--- src/rtl/kamus_pkg.sv ---
// Shared types for the kamus memory stage: operation encodings, access sizes,
// FSM states and small decode helpers.
package kamus_pkg;

    typedef enum logic [5:0] {
        OP_ADD  = 6'd0,
        OP_SUB  = 6'd1,
        OP_AND  = 6'd2,
        OP_OR   = 6'd3,
        OP_XOR  = 6'd4,
        OP_SLL  = 6'd5,
        OP_SRL  = 6'd6,
        OP_SRA  = 6'd7,
        OP_SLT  = 6'd8,
        OP_SLTU = 6'd9,
        OP_LB   = 6'd16,
        OP_LH   = 6'd17,
        OP_LW   = 6'd18,
        OP_LBU  = 6'd19,
        OP_LHU  = 6'd20,
        OP_SB   = 6'd24,
        OP_SH   = 6'd25,
        OP_SW   = 6'd26
    } operation_e;

    typedef enum logic [1:0] {SZ_BYTE, SZ_HALF, SZ_WORD} mem_size_e;

    typedef enum logic [1:0] {ST_IDLE, ST_REQ, ST_WAIT} mem_state_e;

    function automatic logic is_mem_op(operation_e op);
        case (op)
            OP_LB, OP_LH, OP_LW, OP_LBU, OP_LHU, OP_SB, OP_SH, OP_SW: return 1'b1;
            default: return 1'b0;
        endcase
    endfunction

    function automatic mem_size_e mem_size(operation_e op);
        case (op)
            OP_LB, OP_LBU, OP_SB: return SZ_BYTE;
            OP_LH, OP_LHU, OP_SH: return SZ_HALF;
            default:              return SZ_WORD;
        endcase
    endfunction

    function automatic logic is_unsigned_load(operation_e op);
        return (op == OP_LBU) || (op == OP_LHU);
    endfunction

    function automatic logic is_misaligned(mem_size_e size, logic [1:0] a);
        case (size)
            SZ_HALF: return a[0];
            SZ_WORD: return a != 2'b00;
            default: return 1'b0;
        endcase
    endfunction

endpackage

--- src/rtl/kamus_lsu_align.sv ---
// Byte-lane steering for stores and load-data extraction / extension.
module kamus_lsu_align
    import kamus_pkg::*;
(
    input  mem_size_e   size,
    input  logic        uns,
    input  logic [1:0]  a,
    input  logic [31:0] rs2,
    input  logic [31:0] rdata,
    output logic [3:0]  be,
    output logic [31:0] wdata,
    output logic [31:0] ldata
);

    logic [7:0]  byte_v;
    logic [15:0] half_v;

    always_comb begin
        byte_v = rdata[8*a +: 8];
        half_v = a[1] ? rdata[31:16] : rdata[15:0];
        be     = 4'b1111;
        wdata  = rs2;
        ldata  = rdata;
        case (size)
            SZ_BYTE: begin
                be    = 4'b0001 << a;
                wdata = {4{rs2[7:0]}};
                ldata = {{24{~uns & byte_v[7]}}, byte_v};
            end
            SZ_HALF: begin
                // half accesses only look at a[1]; a[0] is aligned away
                be    = a[1] ? 4'b1100 : 4'b0011;
                wdata = {2{rs2[15:0]}};
                ldata = {{16{~uns & half_v[15]}}, half_v};
            end
            default: ;
        endcase
    end

endmodule

--- src/rtl/kamus_mem.sv ---
// Memory stage: L1D req/gnt/rvalid access, lane steering, registered write-back.
// Optional MISALIGN_TRAP_EN: flag misaligned half/word accesses instead of issuing them.
module kamus_mem
    import kamus_pkg::*;
#(
    parameter int ADDR_W = 32,
    parameter int DATA_W = 32
) (
    input  logic              clk_i,
    input  logic              rst_ni,
    input  logic              ex_valid_i,
    output logic              ex_ready_o,
    input  logic [5:0]        operation_i,
    input  logic [DATA_W-1:0] ex_result_i,
    input  logic [DATA_W-1:0] rs2_data_i,
    input  logic [4:0]        rd_addr_i,
    input  logic              l1d_wr_en_i,
    input  logic              regfile_wr_en_i,
    input  logic [1:0]        wb_mux_sel_i,
    output logic              dmem_req_o,
    input  logic              dmem_gnt_i,
    output logic              dmem_we_o,
    output logic [3:0]        dmem_be_o,
    output logic [ADDR_W-1:0] dmem_addr_o,
    output logic [DATA_W-1:0] dmem_wdata_o,
    input  logic              dmem_rvalid_i,
    input  logic [DATA_W-1:0] dmem_rdata_i,
    output logic              wb_valid_o,
    output logic [4:0]        wb_rd_addr_o,
    output logic              wb_regfile_wr_en_o,
    output logic [1:0]        wb_mux_sel_o,
    output logic [DATA_W-1:0] wb_alu_result_o,
    output logic [DATA_W-1:0] wb_load_data_o,
    output logic              misaligned_o
);

    mem_state_e        state_q, state_d;
    operation_e        op_in, op_q;
    logic              mis_in;
    logic [DATA_W-1:0] res_q, rs2_q;
    logic [4:0]        rd_q;
    logic              st_q, rf_we_q;
    logic [1:0]        mux_q;
    logic              wb_rf_we_q;
    logic [3:0]        be;
    logic [DATA_W-1:0] wdata, ldata;

    assign op_in = operation_e'(operation_i);

`ifdef MISALIGN_TRAP_EN
    assign mis_in = is_mem_op(op_in) && is_misaligned(mem_size(op_in), ex_result_i[1:0]);
`else
    assign mis_in = 1'b0;
`endif

    always_ff @(posedge clk_i or negedge rst_ni) begin
        if (!rst_ni) state_q <= ST_IDLE;
        else         state_q <= state_d;
    end

    always_comb begin
        state_d    = state_q;
        ex_ready_o = 1'b0;
        dmem_req_o = 1'b0;
        case (state_q)
            ST_IDLE: begin
                ex_ready_o = 1'b1;
                if (ex_valid_i && is_mem_op(op_in) && !mis_in) state_d = ST_REQ;
            end
            ST_REQ: begin
                dmem_req_o = 1'b1;
                if (dmem_gnt_i) state_d = ST_WAIT;
            end
            ST_WAIT: if (dmem_rvalid_i) state_d = ST_IDLE;
            default: state_d = ST_IDLE;
        endcase
    end

    kamus_lsu_align u_align (
        .size  (mem_size(op_q)),
        .uns   (is_unsigned_load(op_q)),
        .a     (res_q[1:0]),
        .rs2   (rs2_q),
        .rdata (dmem_rdata_i),
        .be    (be),
        .wdata (wdata),
        .ldata (ldata)
    );

    // request-side outputs read zero whenever no request is live
    assign dmem_addr_o  = dmem_req_o ? {res_q[ADDR_W-1:2], 2'b00} : '0;
    assign dmem_be_o    = dmem_req_o ? be : 4'b0000;
    assign dmem_we_o    = dmem_req_o & st_q;
    assign dmem_wdata_o = dmem_req_o ? wdata : '0;

    always_ff @(posedge clk_i or negedge rst_ni) begin
        if (!rst_ni) begin
            op_q            <= OP_ADD;
            res_q           <= '0;
            rs2_q           <= '0;
            rd_q            <= '0;
            st_q            <= 1'b0;
            rf_we_q         <= 1'b0;
            mux_q           <= '0;
            wb_valid_o      <= 1'b0;
            wb_rd_addr_o    <= '0;
            wb_rf_we_q      <= 1'b0;
            wb_mux_sel_o    <= '0;
            wb_alu_result_o <= '0;
            wb_load_data_o  <= '0;
        end else begin
            wb_valid_o <= 1'b0;
            case (state_q)
                ST_IDLE: if (ex_valid_i) begin
                    op_q    <= op_in;
                    res_q   <= ex_result_i;
                    rs2_q   <= rs2_data_i;
                    rd_q    <= rd_addr_i;
                    st_q    <= l1d_wr_en_i;
                    rf_we_q <= regfile_wr_en_i;
                    mux_q   <= wb_mux_sel_i;
                    // ALU ops and trapped accesses retire straight from IDLE
                    if (!is_mem_op(op_in) || mis_in) begin
                        wb_valid_o      <= 1'b1;
                        wb_rd_addr_o    <= rd_addr_i;
                        wb_rf_we_q      <= regfile_wr_en_i & ~mis_in;
                        wb_mux_sel_o    <= wb_mux_sel_i;
                        wb_alu_result_o <= ex_result_i;
                    end
                end
                ST_WAIT: if (dmem_rvalid_i) begin
                    wb_valid_o      <= 1'b1;
                    wb_rd_addr_o    <= rd_q;
                    wb_rf_we_q      <= rf_we_q;
                    wb_mux_sel_o    <= mux_q;
                    wb_alu_result_o <= res_q;
                    wb_load_data_o  <= st_q ? '0 : ldata;
                end
                default: ;
            endcase
        end
    end

    assign wb_regfile_wr_en_o = wb_valid_o & wb_rf_we_q;

`ifdef MISALIGN_TRAP_EN
    logic wb_mis_q;
    always_ff @(posedge clk_i or negedge rst_ni) begin
        if (!rst_ni)                             wb_mis_q <= 1'b0;
        else if (state_q == ST_IDLE && ex_valid_i) wb_mis_q <= mis_in;
        else if (state_q == ST_WAIT && dmem_rvalid_i) wb_mis_q <= 1'b0;
    end
    assign misaligned_o = wb_valid_o & wb_mis_q;
`else
    assign misaligned_o = 1'b0;
`endif

endmodule
--- config.mk ---
export PLATFORM = asap7
export DESIGN_NAME = kamus_mem
export DESIGN_NICKNAME = d
export VERILOG_FILES = /design/src/rtl/kamus_pkg.sv /design/src/rtl/kamus_lsu_align.sv /design/src/rtl/kamus_mem.sv
export SDC_FILE = /design/constraint.sdc
export NUM_CORES = 1
export LEC_CHECK = 0
export BUFFER_PORTS_ARGS = -buffer_cell BUFx4_ASAP7_75t_R
export CORE_ASPECT_RATIO = 1.5
export CORE_MARGIN = 1
export CORE_UTILIZATION = 51
export CORNER = WC
export CTS_BUF_LIST = BUFx2_ASAP7_75t_R
export DETAILED_ROUTE_END_ITERATION = 12
export PLACE_DENSITY_LB_ADDON = 0.08
export REMOVE_ABC_BUFFERS = 1
export SLEW_MARGIN = 25
export SYNTH_ARGS = -nofsm -noshare
export SYNTH_HDL_FRONTEND = slang
export SYNTH_HIERARCHICAL = 1
export SYNTH_MINIMUM_KEEP_SIZE = 0
export SYNTH_SLANG_ARGS = --single-unit
--- constraint.sdc ---
# times in ps, capacitances in fF
create_clock -name clk_i -period 480 [get_ports clk_i]
set_input_delay 72 -clock clk_i [delete_from_list [all_inputs] [get_ports clk_i]]
set_output_delay 72 -clock clk_i [all_outputs]
set_load 2 [all_outputs]
* Word-level counts from Yosys, hierarchy flattened *
Memories as Yosys holds them, arrays and structs flattened.
Cells that the tools add are included.

storage, ports and cells
  memories kept = 2
  register bits after elaboration = 154
  bits in writable memories = 0
  bits in read-only memories = 64
  logic and storage cells = 89
  bits in latches = 0

cells by class
  eq/ne operators = 14
  mux-type cells = 41
  multiply operators = 0
  shift operators = 2
  add/sub/neg operators = 0
  reductions and logical operators = 11
  bitwise operators = 5
  divide/modulo/power cells = 0
  order comparisons = 0

memory list
  name              depth  bits a word  rd ports  clocked after memory_dff  wr ports  RTL line         text
  (name not given)  32     1            1         0                         0         kamus_pkg.sv:31  case (op)
  (name not given)  32     1            1         0                         0         kamus_pkg.sv:31

operators by type and width
  cell                 count
  $mux 32              6
  $pmux 32 s2          3
  $eq 6x5->1 const B   6
  $shiftx 32x6->8      1
  $mux 16              1
  $mux 5               3
  $mux 1               13
  $mux 2               6
  $ne 2x2->1 const B   5
  $pmux 5 s2           1
  $mux 4               2
  $pmux 2 s2           2
  $pmux 4 s2           1
  $pmux 2 s3           1
  $reduce_or 3->1      2
  $and 1x1->1          4
  $eq 2x1->1 const B   2
  $logic_not 2->1      2
  $pmux 1 s2           2
  $reduce_and 2->1     2
  $reduce_and 4->1     1
  $shl 1x2->4 const A  1
  $reduce_and 3->1     1
  $eq 2x2->1 const B   1
  other kinds (4)      4

* Logic depth before layout (Yosys ltp) *
Gate-level depths: netlist (run 1).
An unclocked memory read counts as a cell.

  depth in word-level cells = 7
  depth in mapped cells = 11
  mapped depth without buffers = 10

* Cells and area by module *
Netlist (run 1), hierarchy kept.

modules (own cells, without submodules)
  module           instances  area an instance (µm²)  cells an instance
  kamus_mem        1          115.124                 859
  kamus_lsu_align  1          17.132                  178

* Least setup slack after synthesis (run 1) *
OpenSTA, ideal clock, no wires.

  kind = register to register
  start point = reg op_q[2]
  end point = reg wb_load_data_o[14]
  cell stages (with the launch flop) = 12
  arrival = 508.7 ps
  path slack = -63.5 ps
  path through = DFFASRHQNx1 -> INVx1 -> AND3x1 -> OA21x2 -> BUFx2 -> NOR2x1 -> NOR2x1 -> BUFx2 -> AND4x1 -> AO221x1 -> AND3x1 -> AO21x1

between the ends
  cells in the longest elaborated chain, start to end = 6
  elaborated cells between the ends (all ways) = 16
  classes of those cells = eq/ne (7); mux (3); bitwise (2); reduce/logical (4)

ends and longest elaborated chain
  element                                              RTL line                                text
  from (decl)                                          kamus_mem.sv:38                         operation_e op_in, op_q;
  from (signal assigned)                               kamus_mem.sv:115                        op_q <= op_in;
  $eq 6x5->1 (on tied branches)                        kamus_pkg.sv:38, kamus_pkg.sv:46
  $reduce_or 3->1 or $logic_or 1x1->1 (tied branches)  kamus_pkg.sv:38, kamus_pkg.sv:46
  $pmux 2 s2 or $not 1->1 (tied branches)              kamus_pkg.sv:38, kamus_lsu_align.sv:28
  $eq 2x1->1, or another cell as far along             kamus_lsu_align.sv:24                   case (size)
  $pmux 32 s2 (*)                                      kamus_lsu_align.sv:24
  named net ldata[14]                                  kamus_mem.sv:46                         logic [DATA_W-1:0] wdata, ldata;
  $mux 32 (*)                                          kamus_mem.sv:137                        wb_load_data_o <= st_q ? '0 : ldata;
  to (signal assigned)                                 kamus_mem.sv:137
  to (decl)                                            kamus_mem.sv:33                         output logic [DATA_W-1:0] wb_load_data_o,

Mark *: on every way through the listed nets, which the timed path passes. The rest lies on a longest branch.
A chain may end at the register's enable or synchronous reset.

* Worst setup path after layout (run 1) *
  start point = reg op_q[2]
  end point = out dmem_be_o[3]

between the ends
  cells in the longest elaborated chain, start to end = 6
  elaborated cells between the ends (all ways) = 13
  classes of those cells = eq/ne (7); mux (3); reduce/logical (3)

ends and longest elaborated chain
  element                                        RTL line               text
  $eq 6x5->1                                     kamus_pkg.sv:38        case (op)
  $reduce_or 3->1                                kamus_pkg.sv:38
  $pmux 2 s2 (*)                                 kamus_pkg.sv:38
  $eq 2x1->1 or $logic_not 2->1 (tied branches)  kamus_lsu_align.sv:24
  $pmux 4 s2 (*)                                 kamus_lsu_align.sv:24
  named net be[3]                                kamus_mem.sv:45        logic [3:0] be;
  $mux 4 (*)                                     kamus_mem.sv:92        assign dmem_be_o = dmem_req_o ? be : 4'b0000;
  to (decl)                                      kamus_mem.sv:23        output logic [3:0] dmem_be_o,

Marked as above.

==> reports/metrics.csv, run 1 <==
stage;metric;value;unit
floorplanning;start_util;51.8;%
job;maxCapViolCount;0;
grt;grt_pass1_wl;5680;µm
setup_path;cp_max_fo;6;
route;wl_m4;458;µm
floorplanning;core_area;255;µm²
route;postRouteAntennaNets;0;
synth;seq_area_frac_synth;44.1;%
pwr;pwr-share-clk;13.5;%
synth;synthCells;1037;
sta;fin_crit;662;ps
grt;grt_pass1_vias;11221;
floorplanning;die_x;15.1;µm
setup_path;worstPathRequired;408;ps
synth;synth-seq-cells;154;
sta;max_slew_margin;43.0;%
clock_tree;insertion_delay;138;ps
clock_tree;cts_tree;built;
pwr;internal_power;0.691;mW
pwr;peakVddDrop;2.22;mV
route;post-route-drc-count;0;
hold_path;min_from;ex_result_i[27];
sta;skew;12.4;ps
setup_path;worstSetupStartpoint;op_q[2]$_DFFE_PN0P_;
route;num_vias;11959;
floorplanning;io_pins;261;
setup_path;worstPathCellList;INVx1 > AND3x1 > AO21x1 > AND4x2 > BUFx3 > OR2x2 > AO21x1 > AND3x1 > BUFx4;
setup_path;cpPeakStageDelay;104;ps
synth;synth.area.top_cells;DFFASRHQNx1 44%, AO21x1 12%, NOR2x1 7.5%;
grt;grt_max_degree;61;
sta;max_freq;1510;MHz
sta;setup_viol;99;
pwr;power_density;5620;nW/µm²
setup_path;cp-start-kind;register;
finish;diodes;0;
sta;fin_crit_sh;138;%
sta;timing.final.ws_setup;-182;ps
pwr;p_leak;2510;nW
finish;final-instance-count-excl-fill;1811;
setup_path;cp_slowest_cell;DFFASRHQNx1;
clock_tree;htreeDepth;4;
synth;ys_warn_count;33;
setup_path;r2r_setup_slack;-96;ps
sta;hold_violations;0;
synth;netlist_top_cells_count;174 x AO21x1, 160 x INVx1, 154 x DFFASRHQNx1;
clock_tree;clk_pin_slew_worst_paths;70;ps
hold_path;hold_class;in2reg;
setup_path;rr_startpoint;op_q[2]$_DFFE_PN0P_;
pwr;power.switching;0.407;mW
place;io_buffers;257;
synth;netlist_area;132;µm²
grt;track_usage;13.5;%
synth;synth_ff_type;DFFASRHQNx1;
synth;yosysUniqueCellTypes;29;
route;detail_route.wl_per_cell;2.05;µm
pwr;combPwrFrac;49.5;%
sta;rsz0062_at_grt;yes;
grt;overflow;0;
pwr;netSwitchingFraction;37.0;%
finish;layout-drive-gt1-share;44.3;%
finish;fillers;1275;
pwr;pwr-share-seq;37.0;%
clock_tree;cts.sinks;154;
route;viasPerCell;6.60;
synth;yosys.cell_count.top_type;AO21x1;
status;outcome;finished, violations left;
route;wl;3720;µm
pwr;finalPower;1.10;mW
route;drt_iter0_drc;280;
place;dpl.hpwl;2390;µm
place;pre_cts_ws;-39.3;ps
finish;syn_to_final_growth;48.1;%
synth;async_flop_share;100;%
route;wl_m3;1940;µm
clock_tree;root_buffer;BUFx2;
route;wl_m2;1170;µm
setup_path;critPathArrivalTime;590;ps
synth;synth_top_area_share;44.1;%
floorplanning;die_h;21.7;µm
floorplanning;dieArea;329;µm²
setup_path;crit_type;reg2out;
finish;nets;1771;
place;dp_cells;1552;
status;violations;negative setup slack;
setup_path;worstSetupEndpointType;output port;
sta;slew_viol_final;0;
clock_tree;cts_buffers;17;
route;dr.pass1.iters;4;
place;place.gp.congestion;0.578;
clock_tree;cts_buffer_depth;2;
synth;avgSynthCellArea;0.128;µm²
sta;worst_pin_slew;182;ps
synth;synth_top_area_cell;DFFASRHQNx1;
floorplanning;core.rowCount;72;
==> layout make-up <==
class	count	area, µm²	area share [%]
Clock buffer	17	1.24	0.633
Clock inverter	14	1.04	0.529
Inverter	161	7.19	3.67
Multi-Input combinational cell	626	62.2	31.8
Sequential cell	154	58.4	29.8
Tap cell	144	4.20	2.14
Tie cell	157	6.87	3.51
Timing Repair Buffer	538	54.7	27.9
==> state kept, by name, summed over array words and instances, names as in the netlist <==
register and cells:
res_q 32, rs2_q 32, wb_alu_result_o 32, wb_load_data_o 32, op_q 6, rd_q 5, wb_rd_addr_o 5, mux_q 2
state_q 2, wb_mux_sel_o 2, rf_we_q 1, st_q 1, wb_rf_we_q 1, wb_valid_o 1
==> worst max-delay path: cells and delay by family, from the launching register on <==
kind / cells / cell delay, ps
DFF: 1 / 104
and+or+nand+nor: 4 / 187
AOI/OAI and AO/OA: 2 / 54
buffers and inverters: 3 / 111
==> cells by family (layout without fill, tap and decap cells) <==
| group | count (synthesis) | count (layout) | share of synthesized area (%) |
|---|---|---|---|
| other | 2 | 157 | 0.0661 |
| flip-flops | 154 | 154 | 44.1 |
| buffers and inverters | 258 | 730 | 11.0 |
| AO/OA/AOI/OAI | 305 | 306 | 23.0 |
| AND/OR/NAND/NOR | 318 | 320 | 21.8 |
==> metal layers <==
metal / track usage (%) / up-vias / share of wire, %
M2: 28.1 / 6365 / 32
M1: - / 4498 / -
M4: 4.24 / 152 / 12
M7: 0 / - / 0
M6: 0 / 0 / 0
M3: 28.8 / 944 / 52
M5: 4.50 / 0 / 4.0
==> path summary, 6_finish.rpt <==
check                                                   to  cells after the start
max                                           dmem_be_o[3]                      9
min in group asynchronous            rs2_q[15]$_DFFE_PN0P_                      5
min reg2reg                    wb_rd_addr_o[3]$_DFFE_PN0P_                      2
max in group asynchronous    wb_load_data_o[9]$_DFFE_PN0P_                      5
max reg2reg                 wb_load_data_o[17]$_DFFE_PN0P_                     14
min                        wb_alu_result_o[27]$_DFFE_PN0P_                      5
==> stage by stage <==
stage / cell area, µm² / util [%] / setup TNS, ps / hold WS, ps
final: 196 / 76.8 / -8443 / 13.6
after global routing: 196 / 76.8 / -10834 / 0.329
after CTS: 191 / 74.9 / -8264 / 5.54
after detailed placement: 167 / 65.5 / -1882 / 97.0
after global placement: 167 / 65.5 / -1678 / 97.2
after floorplan: 132 / - / -164438 / 43.8
==> layout by cell type, fill, tap and decap left out, drive strengths merged <==
cell type	Yosys	routed
OR2	2	2
AO21	175	175
DFFASRHQN	154	154
OA211	2	2
OR3	40	40
AO222	7	7
AND3	77	79
OAI21	41	41
NOR3	1	1
TIELO	1	3
AO22	1	1
TIEHI	1	154
OA21	67	68
BUF	97	555
AND2	38	38
AO221	8	8
AND4	4	4
AO211	2	2
OR4	40	40
INV	161	175
NAND2	2	2
AOI21	2	2
NOR2	114	114
==> power groups by stage <==
stage | clock network (mW) | logic, mW | registers (mW)
after floorplan | 0 | 0.317 | 0.410
after global placement | 0 | 0.478 | 0.410
after detailed placement | 0 | 0.480 | 0.411
after CTS | 0.148 | 0.530 | 0.407
after global routing | 0.157 | 0.569 | 0.413
final | 0.148 | 0.545 | 0.407
==> repair_timing <==
action	CTS	global route
pin swaps	18	13
hold buffers	166	17
setup endpoints to repair	101	141
setup buffers	19	12
hold endpoints to repair	181	17
gates cloned	9	5
Power figures use the tool's default switching activity.
==> inputs of run 2 (changes only) <==
--- a/config.mk
+++ b/config.mk
@@ -14,6 +14,7 @@
 export DETAILED_ROUTE_END_ITERATION = 12
 export PLACE_DENSITY_LB_ADDON = 0.08
 export REMOVE_ABC_BUFFERS = 1
+export SETUP_SLACK_MARGIN = 40.0
 export SLEW_MARGIN = 25
 export SYNTH_ARGS = -nofsm -noshare
 export SYNTH_HDL_FRONTEND = slang
==> reports/metrics.csv, run 2 (synthesis gave the netlist of run 1 again) <==
stage;metric;value;unit;change
setup_path;cp-start-kind;register;;
finish;fillers;1279;;+0.31%
setup_path;worstPathRequired;408;ps;about the same
place;dp_cells;1552;;unchanged
route;wl_m4;489;µm;+6.8%
sta;max_slew_margin;39.8;%;-3.3 points
setup_path;crit_family;simple AND/OR/NAND/NOR gates;;
setup_path;crit_type;reg2out;;
setup_path;worstPathCellList;INVx1 > AND3x1 > AO21x1 > AND4x2 > BUFx6f > BUFx4f > OA21x2 > AO21x1 > AND3x1 > BUFx6f;;
floorplanning;dieArea;329;µm²;unchanged
clock_tree;cts_buffers;17;;unchanged
grt;overflow;0;;unchanged
place;place.gp.congestion;0.578;;unchanged
setup_path;cpPeakStageDelay;104;ps;about the same
place;pre_cts_ws;-39.3;ps;unchanged
setup_path;r2r_setup_slack;-95;ps;about the same
sta;timing.final.ws_setup;-181;ps;+1.20 ps
clock_tree;insertion_delay;138;ps;about the same
floorplanning;start_util;51.8;%;unchanged
setup_path;cp_num_cells;10;;+1
place;place_area;167;µm²;unchanged
route;drt_iter0_drc;239;;-15%
pwr;p_leak;2590;nW;+2.9%
sta;rsz0062_at_grt;yes;;
sta;timing.hold.ws;14.5;ps;+0.889 ps
finish;syn_to_final_growth;49.7;%;
finish;final-instance-count-excl-fill;1815;;+0.22%
setup_path;cp_slowest_cell;DFFASRHQNx1;;
clock_tree;cts.sinks;154;;unchanged
clock_tree;root_buffer;BUFx2;;
finish;diodes;0;;unchanged
floorplanning;core.rowCount;72;;unchanged
setup_path;worstSetupEndpointType;output port;;
grt;grt_pass1_wl;5760;µm;+1.3%
finish;layout_commonest_cell;BUFx2;;
setup_path;rr_startpoint;op_q[2]$_DFFE_PN0P_;;
finish;final_cell_mix;231 x BUFx2, 202 x BUFx4, 173 x AO21x1;;
pwr;power_density;5600;nW/µm²;-0.33%
setup_path;critPathArrivalTime;589;ps;about the same
finish;layout-drive-gt1-share;44.5;%;+0.19 points
grt;grt_max_degree;61;;unchanged
route;wl;3770;µm;+1.4%
hold_path;min_from;ex_result_i[27];;
route;wl_m3;1970;µm;+1.4%
clock_tree;htreeDepth;4;;unchanged
sta;max_freq;1510;MHz;+0.18%
setup_path;regToRegEndpoint;wb_load_data_o[19]$_DFFE_PN0P_;;
status;violations;negative setup slack;;
hold_path;hold_class;in2reg;;
route;wl_m2;1170;µm;-0.34%
setup_path;ff2ff_path_depth;14;;unchanged
setup_path;crit_buf_inv;4;;+1
route;dr.pass1.iters;4;;unchanged
setup_path;cp_max_fo;6;;unchanged
grt;grt_pass1_vias;11310;;+0.79%
finish;nets;1775;;+0.23%
place;io_buffers;257;;unchanged
route;post-route-drc-count;0;;unchanged
status;outcome;finished, violations left;;
floorplanning;io_pins;261;;unchanged
sta;slew_viol_final;0;;unchanged
sta;skew;13.1;ps;+0.684 ps
grt;track_usage;13.6;%;+0.20 points
route;num_vias;12087;;+1.1%
route;postRouteAntennaNets;0;;unchanged
finish;multi_input_area;62.4;µm²;+0.19%
route;detail_route.wl_per_cell;2.08;µm;+1.2%
clock_tree;cts_tree;built;;
sta;fin_crit;661;ps;-1.20 ps
floorplanning;die_x;15.1;µm;unchanged
floorplanning;die_h;21.7;µm;unchanged
sta;hold_violations;0;;unchanged
pwr;peakVddDrop;2.20;mV;-0.86%
clock_tree;clk_pin_slew_worst_paths;69;ps;about the same
sta;worst_pin_slew;193;ps;+10.4 ps
sta;fin_crit_sh;138;%;-0.25 points
route;viasPerCell;6.66;;+0.85%
clock_tree;cts_buffer_depth;2;;unchanged
job;maxCapViolCount;0;;unchanged
place;dpl.hpwl;2390;µm;unchanged
floorplanning;core_area;255;µm²;unchanged
finish;fin_area;198;µm²;+1.1%
sta;setup_viol;100;;+1.0%
finish;register_area;58.4;µm²;unchanged
hold_path;hold_depth;5;;unchanged
hold_path;whs_endpoint;wb_alu_result_o[27]$_DFFE_PN0P_;;
-- run 2: layer usage --
layer | GRT usage (%) | part of all wire, % | up-vias
M3 | 29.2 | 52 | 989
M5 | 4.50 | 3.9 | 0
M4 | 4.41 | 13 | 153
M2 | 28.5 | 31 | 6441
M6 | 0 | 0 | 0
M7 | 0 | 0 | -
M1 | - | - | 4504
-- run 2: worst max-delay path by stage --
| stage | endpoint | from | slack (ps) |
|---|---|---|---|
| 2_1_floorplan | wb_alu_result_o[0]$_DFFE_PN0P_ | state_q[1]$_DFFE_PN0P_ | -1337 |
| 3_3_place_gp | dmem_wdata_o[26] | op_q[2]$_DFFE_PN0P_ | -37 |
| 3_5_place_dp | wb_load_data_o[3]$_DFFE_PN0P_ | op_q[2]$_DFFE_PN0P_ | -39 |
| 4_1_cts | dmem_be_o[2] | op_q[2]$_DFFE_PN0P_ | -185 |
| 5_1_grt | dmem_wdata_o[26] | op_q[2]$_DFFE_PN0P_ | -212 |
| 6_report | dmem_wdata_o[9] | op_q[2]$_DFFE_PN0P_ | -181 |
-- run 2: power breakdown --
| part | switching (mW) | internal, mW | leakage [nW] |
|---|---|---|---|
| logic | 0.250 | 0.301 | 2200 |
| registers | 0.0488 | 0.358 | 352 |
| clock network | 0.109 | 0.0382 | 31.2 |
| total | 0.408 | 0.697 | 2590 |
-- run 2: timing repair --
action,CTS,global route
hold buffers,166,19
setup endpoints to repair,143,142
pin swaps,54,30
gates cloned,13,5
endpoints found under the hold margin,181,19
setup buffers,25,2
-- run 2: cell type report --
cell class / count / area share [%]
tap: 144 / 2.12
clock inverter: 14 / 0.523
clock buffer: 17 / 0.626
sequential: 154 / 29.5
inverter: 161 / 3.63
tie: 157 / 3.47
multi-input combinational: 625 / 31.5
timing repair buffer: 543 / 28.6
-- run 2: worst min-delay path: cells and delay by family --
kind                   cells  cell delay [ps]
AOI/OAI and AO/OA          2               42
buffers and inverters      3               74
-- run 2: through the flow --
step | power (mW) | utilization [%] | setup TNS, ps
finish | 1.11 | 77.6 | -7998
global route | 1.15 | 77.6 | -10406
CTS | 1.09 | 75.9 | -8308
detailed placement | 0.892 | 65.5 | -1882
global placement | 0.888 | 65.5 | -1678
floorplan | 0.728 | - | -164438
==> inputs of run 3 (changes only) <==
--- a/config.mk
+++ b/config.mk
@@ -8,11 +8,11 @@
 export BUFFER_PORTS_ARGS = -buffer_cell BUFx4_ASAP7_75t_R
 export CORE_ASPECT_RATIO = 1.5
 export CORE_MARGIN = 1
-export CORE_UTILIZATION = 51
+export CORE_UTILIZATION = 50
 export CORNER = WC
 export CTS_BUF_LIST = BUFx2_ASAP7_75t_R
 export DETAILED_ROUTE_END_ITERATION = 12
-export PLACE_DENSITY_LB_ADDON = 0.08
+export PLACE_DENSITY = 0.79
 export REMOVE_ABC_BUFFERS = 1
 export SETUP_SLACK_MARGIN = 40.0
 export SLEW_MARGIN = 25
==> reports/metrics.csv, run 3 (synthesis gave the netlist of run 1 again) <==
stage;metric;value;unit;change
clock_tree;cts.sinks;154;;unchanged
job;maxCapViolCount;0;;unchanged
setup_path;worstSetupStartpoint;op_q[2]$_DFFE_PN0P_;;
place;place_area;167;µm²;about the same
sta;skew;12.7;ps;-0.466 ps
finish;fin_area;201;µm²;+1.4%
clock_tree;cts_tree;built;;
floorplanning;core.rowCount;73;;+1.4%
setup_path;worstPathRequired;408;ps;about the same
place;place.gp.congestion;0.597;;+3.3%
place;io_buffers;257;;unchanged
floorplanning;dieArea;335;µm²;+1.8%
grt;grt_pass1_vias;11393;;+0.73%
floorplanning;die_x;15.3;µm;+0.86%
sta;fin_crit_sh;139;%;+1.5 points
sta;timing.hold.ws;14.3;ps;-0.184 ps
grt;track_usage;14.0;%;+0.34 points
finish;layout-drive-gt1-share;45.2;%;+0.69 points
finish;nets;1795;;+1.1%
setup_path;crit_buf_inv;4;;unchanged
sta;hold_violations;0;;unchanged
setup_path;worstSetupEndpointType;output port;;
finish;fillers;1188;;-7.1%
setup_path;critPathArrivalTime;596;ps;+7 ps
clock_tree;clk_pin_slew_worst_paths;70;ps;about the same
floorplanning;die_h;21.9;µm;+0.91%
sta;slew_viol_final;0;;unchanged
place;pre_cts_ws;-37.9;ps;+1.37 ps
route;postRouteAntennaNets;0;;unchanged
route;drt_iter0_drc;290;;+21%
setup_path;crit_type;reg2out;;
setup_path;cp_slowest_cell;DFFASRHQNx1;;
sta;worst_pin_slew;197;ps;+4.12 ps
finish;final-instance-count-excl-fill;1838;;+1.3%
sta;max_freq;1500;MHz;-1.1%
setup_path;crit_family;simple AND/OR/NAND/NOR gates;;
grt;overflow;0;;unchanged
pwr;power_density;5670;nW/µm²;+1.3%
route;num_vias;12444;;+3.0%
status;outcome;finished, violations left;;
grt;grt_max_degree;76;;+25%
clock_tree;root_buffer;BUFx2;;
clock_tree;cts_buffer_depth;2;;unchanged
route;detail_route.wl_per_cell;2.22;µm;+6.9%
sta;rsz0062_at_grt;yes;;
finish;diodes;0;;unchanged
pwr;p_leak;2630;nW;+1.7%
sta;max_slew_margin;38.5;%;-1.3 points
place;dp_cells;1553;;+0.064%
setup_path;rr_startpoint;op_q[2]$_DFFE_PN0P_;;
clock_tree;htreeDepth;4;;unchanged
sta;setup_viol;101;;+1.0%
route;viasPerCell;6.77;;+1.7%
floorplanning;start_util;50.7;%;-1.1 points
setup_path;cp_max_fo;4;;-2
floorplanning;io_pins;261;;unchanged
route;dr.pass1.iters;4;;unchanged
setup_path;cpPeakStageDelay;110;ps;+7 ps
clock_tree;insertion_delay;137;ps;about the same
route;post-route-drc-count;0;;unchanged
sta;fin_crit;668;ps;+7.41 ps
grt;grt_pass1_wl;5890;µm;+2.2%
floorplanning;core_area;261;µm²;+2.2%
sta;timing.final.ws_setup;-188;ps;-7.41 ps
hold_path;hold_class;in2reg;;
finish;syn_to_final_growth;51.8;%;
setup_path;ff2ff_path_depth;12;;-2
setup_path;worstPathCellList;INVx1 > AND3x1 > AO21x1 > AND4x2 > BUFx3 > NOR2x2 > BUFx3 > AO21x1 > AND3x1 > BUFx4;;
hold_path;hold_depth;5;;unchanged
status;violations;negative setup slack;;
route;wl;4090;µm;+8.3%
finish;final_cell_mix;232 x BUFx2, 203 x BUFx4, 173 x AO21x1;;
setup_path;endpoint;dmem_wdata_o[13];;
place;dpl.hpwl;2500;µm;+4.3%
setup_path;r2r_setup_slack;-66;ps;+29 ps
finish;layout_commonest_cell;BUFx2;;
setup_path;cp_num_cells;10;;unchanged
pwr;peakVddDrop;1.94;mV;-12%
setup_path;cp-start-kind;register;;
clock_tree;cts_buffers;17;;unchanged
setup_path;regToRegEndpoint;wb_load_data_o[19]$_DFFE_PN0P_;;
## run 3: how the worst min path moves through the flow
stage	startpoint	endpoint	slack, ps
6_report	ex_result_i[30]	wb_alu_result_o[30]$_DFFE_PN0P_	14
5_1_grt	ex_result_i[30]	wb_alu_result_o[30]$_DFFE_PN0P_	-1
4_1_cts	ex_result_i[0]	wb_alu_result_o[0]$_DFFE_PN0P_	4
3_5_place_dp	wb_alu_result_o[17]$_DFFE_PN0P_	wb_alu_result_o[17]$_DFFE_PN0P_	99
3_3_place_gp	wb_alu_result_o[25]$_DFFE_PN0P_	wb_alu_result_o[25]$_DFFE_PN0P_	98
2_1_floorplan	rst_ni	mux_q[0]$_DFFE_PN0P_	44
## run 3: cell type report
type | instances | area (µm²) | area share [%]
Clock buffer | 17 | 1.24 | 0.617
Clock inverter | 15 | 1.46 | 0.726
Inverter | 161 | 7.17 | 3.57
Multi-Input combinational cell | 624 | 61.7 | 30.8
Sequential cell | 154 | 58.4 | 29.1
Tap cell | 146 | 4.26 | 2.12
Tie cell | 157 | 6.87 | 3.42
Timing Repair Buffer | 564 | 59.6 | 29.7
## run 3: metal layers
layer	global-route usage (%)	part of all wire, %	wire, µm
M2	28.0	28	1160
M3	31.3	54	2220
M4	4.05	12	506
M5	4.60	4.8	195
M6	0	0	0
M7	0.0167	0	0
## run 3: timing repair
action / CTS / global route
endpoints found under the setup margin: 109 / 138
endpoints found under the hold margin: 196 / 21
pin swaps: 14 / 42
hold buffers: 167 / 20
setup buffers: 21 / 21
gates cloned: 13 / 9
## run 3: through the flow
stage	power (mW)	setup TNS [ps]	util (%)
after floorplan	0.728	-164438	-
after global placement	0.890	-1396	64.1
after CTS	1.10	-8262	73.5
after detailed placement	0.896	-1874	64.1
final	1.14	-9248	77.0
after global routing	1.17	-11551	77.0
## run 3: where the power goes
group | total (mW) | internal, mW | switching, mW
Clock | 0.158 | 0.0415 | 0.116
Sequential | 0.409 | 0.358 | 0.0504
Combinational | 0.571 | 0.312 | 0.258
Total | 1.14 | 0.711 | 0.424
## run 3: worst reg2reg max path: stages (launching register included)
cell and delay, ps:
DFFASRHQNx1 110, BUFx2 47, AND3x1 28, OA21x2 41, NOR2x2 28, BUFx6f 37, BUFx6f 27, BUFx2 36
BUFx3 40, AO21x1 30, OA21x2 31, AND3x1 37, AO21x1 25
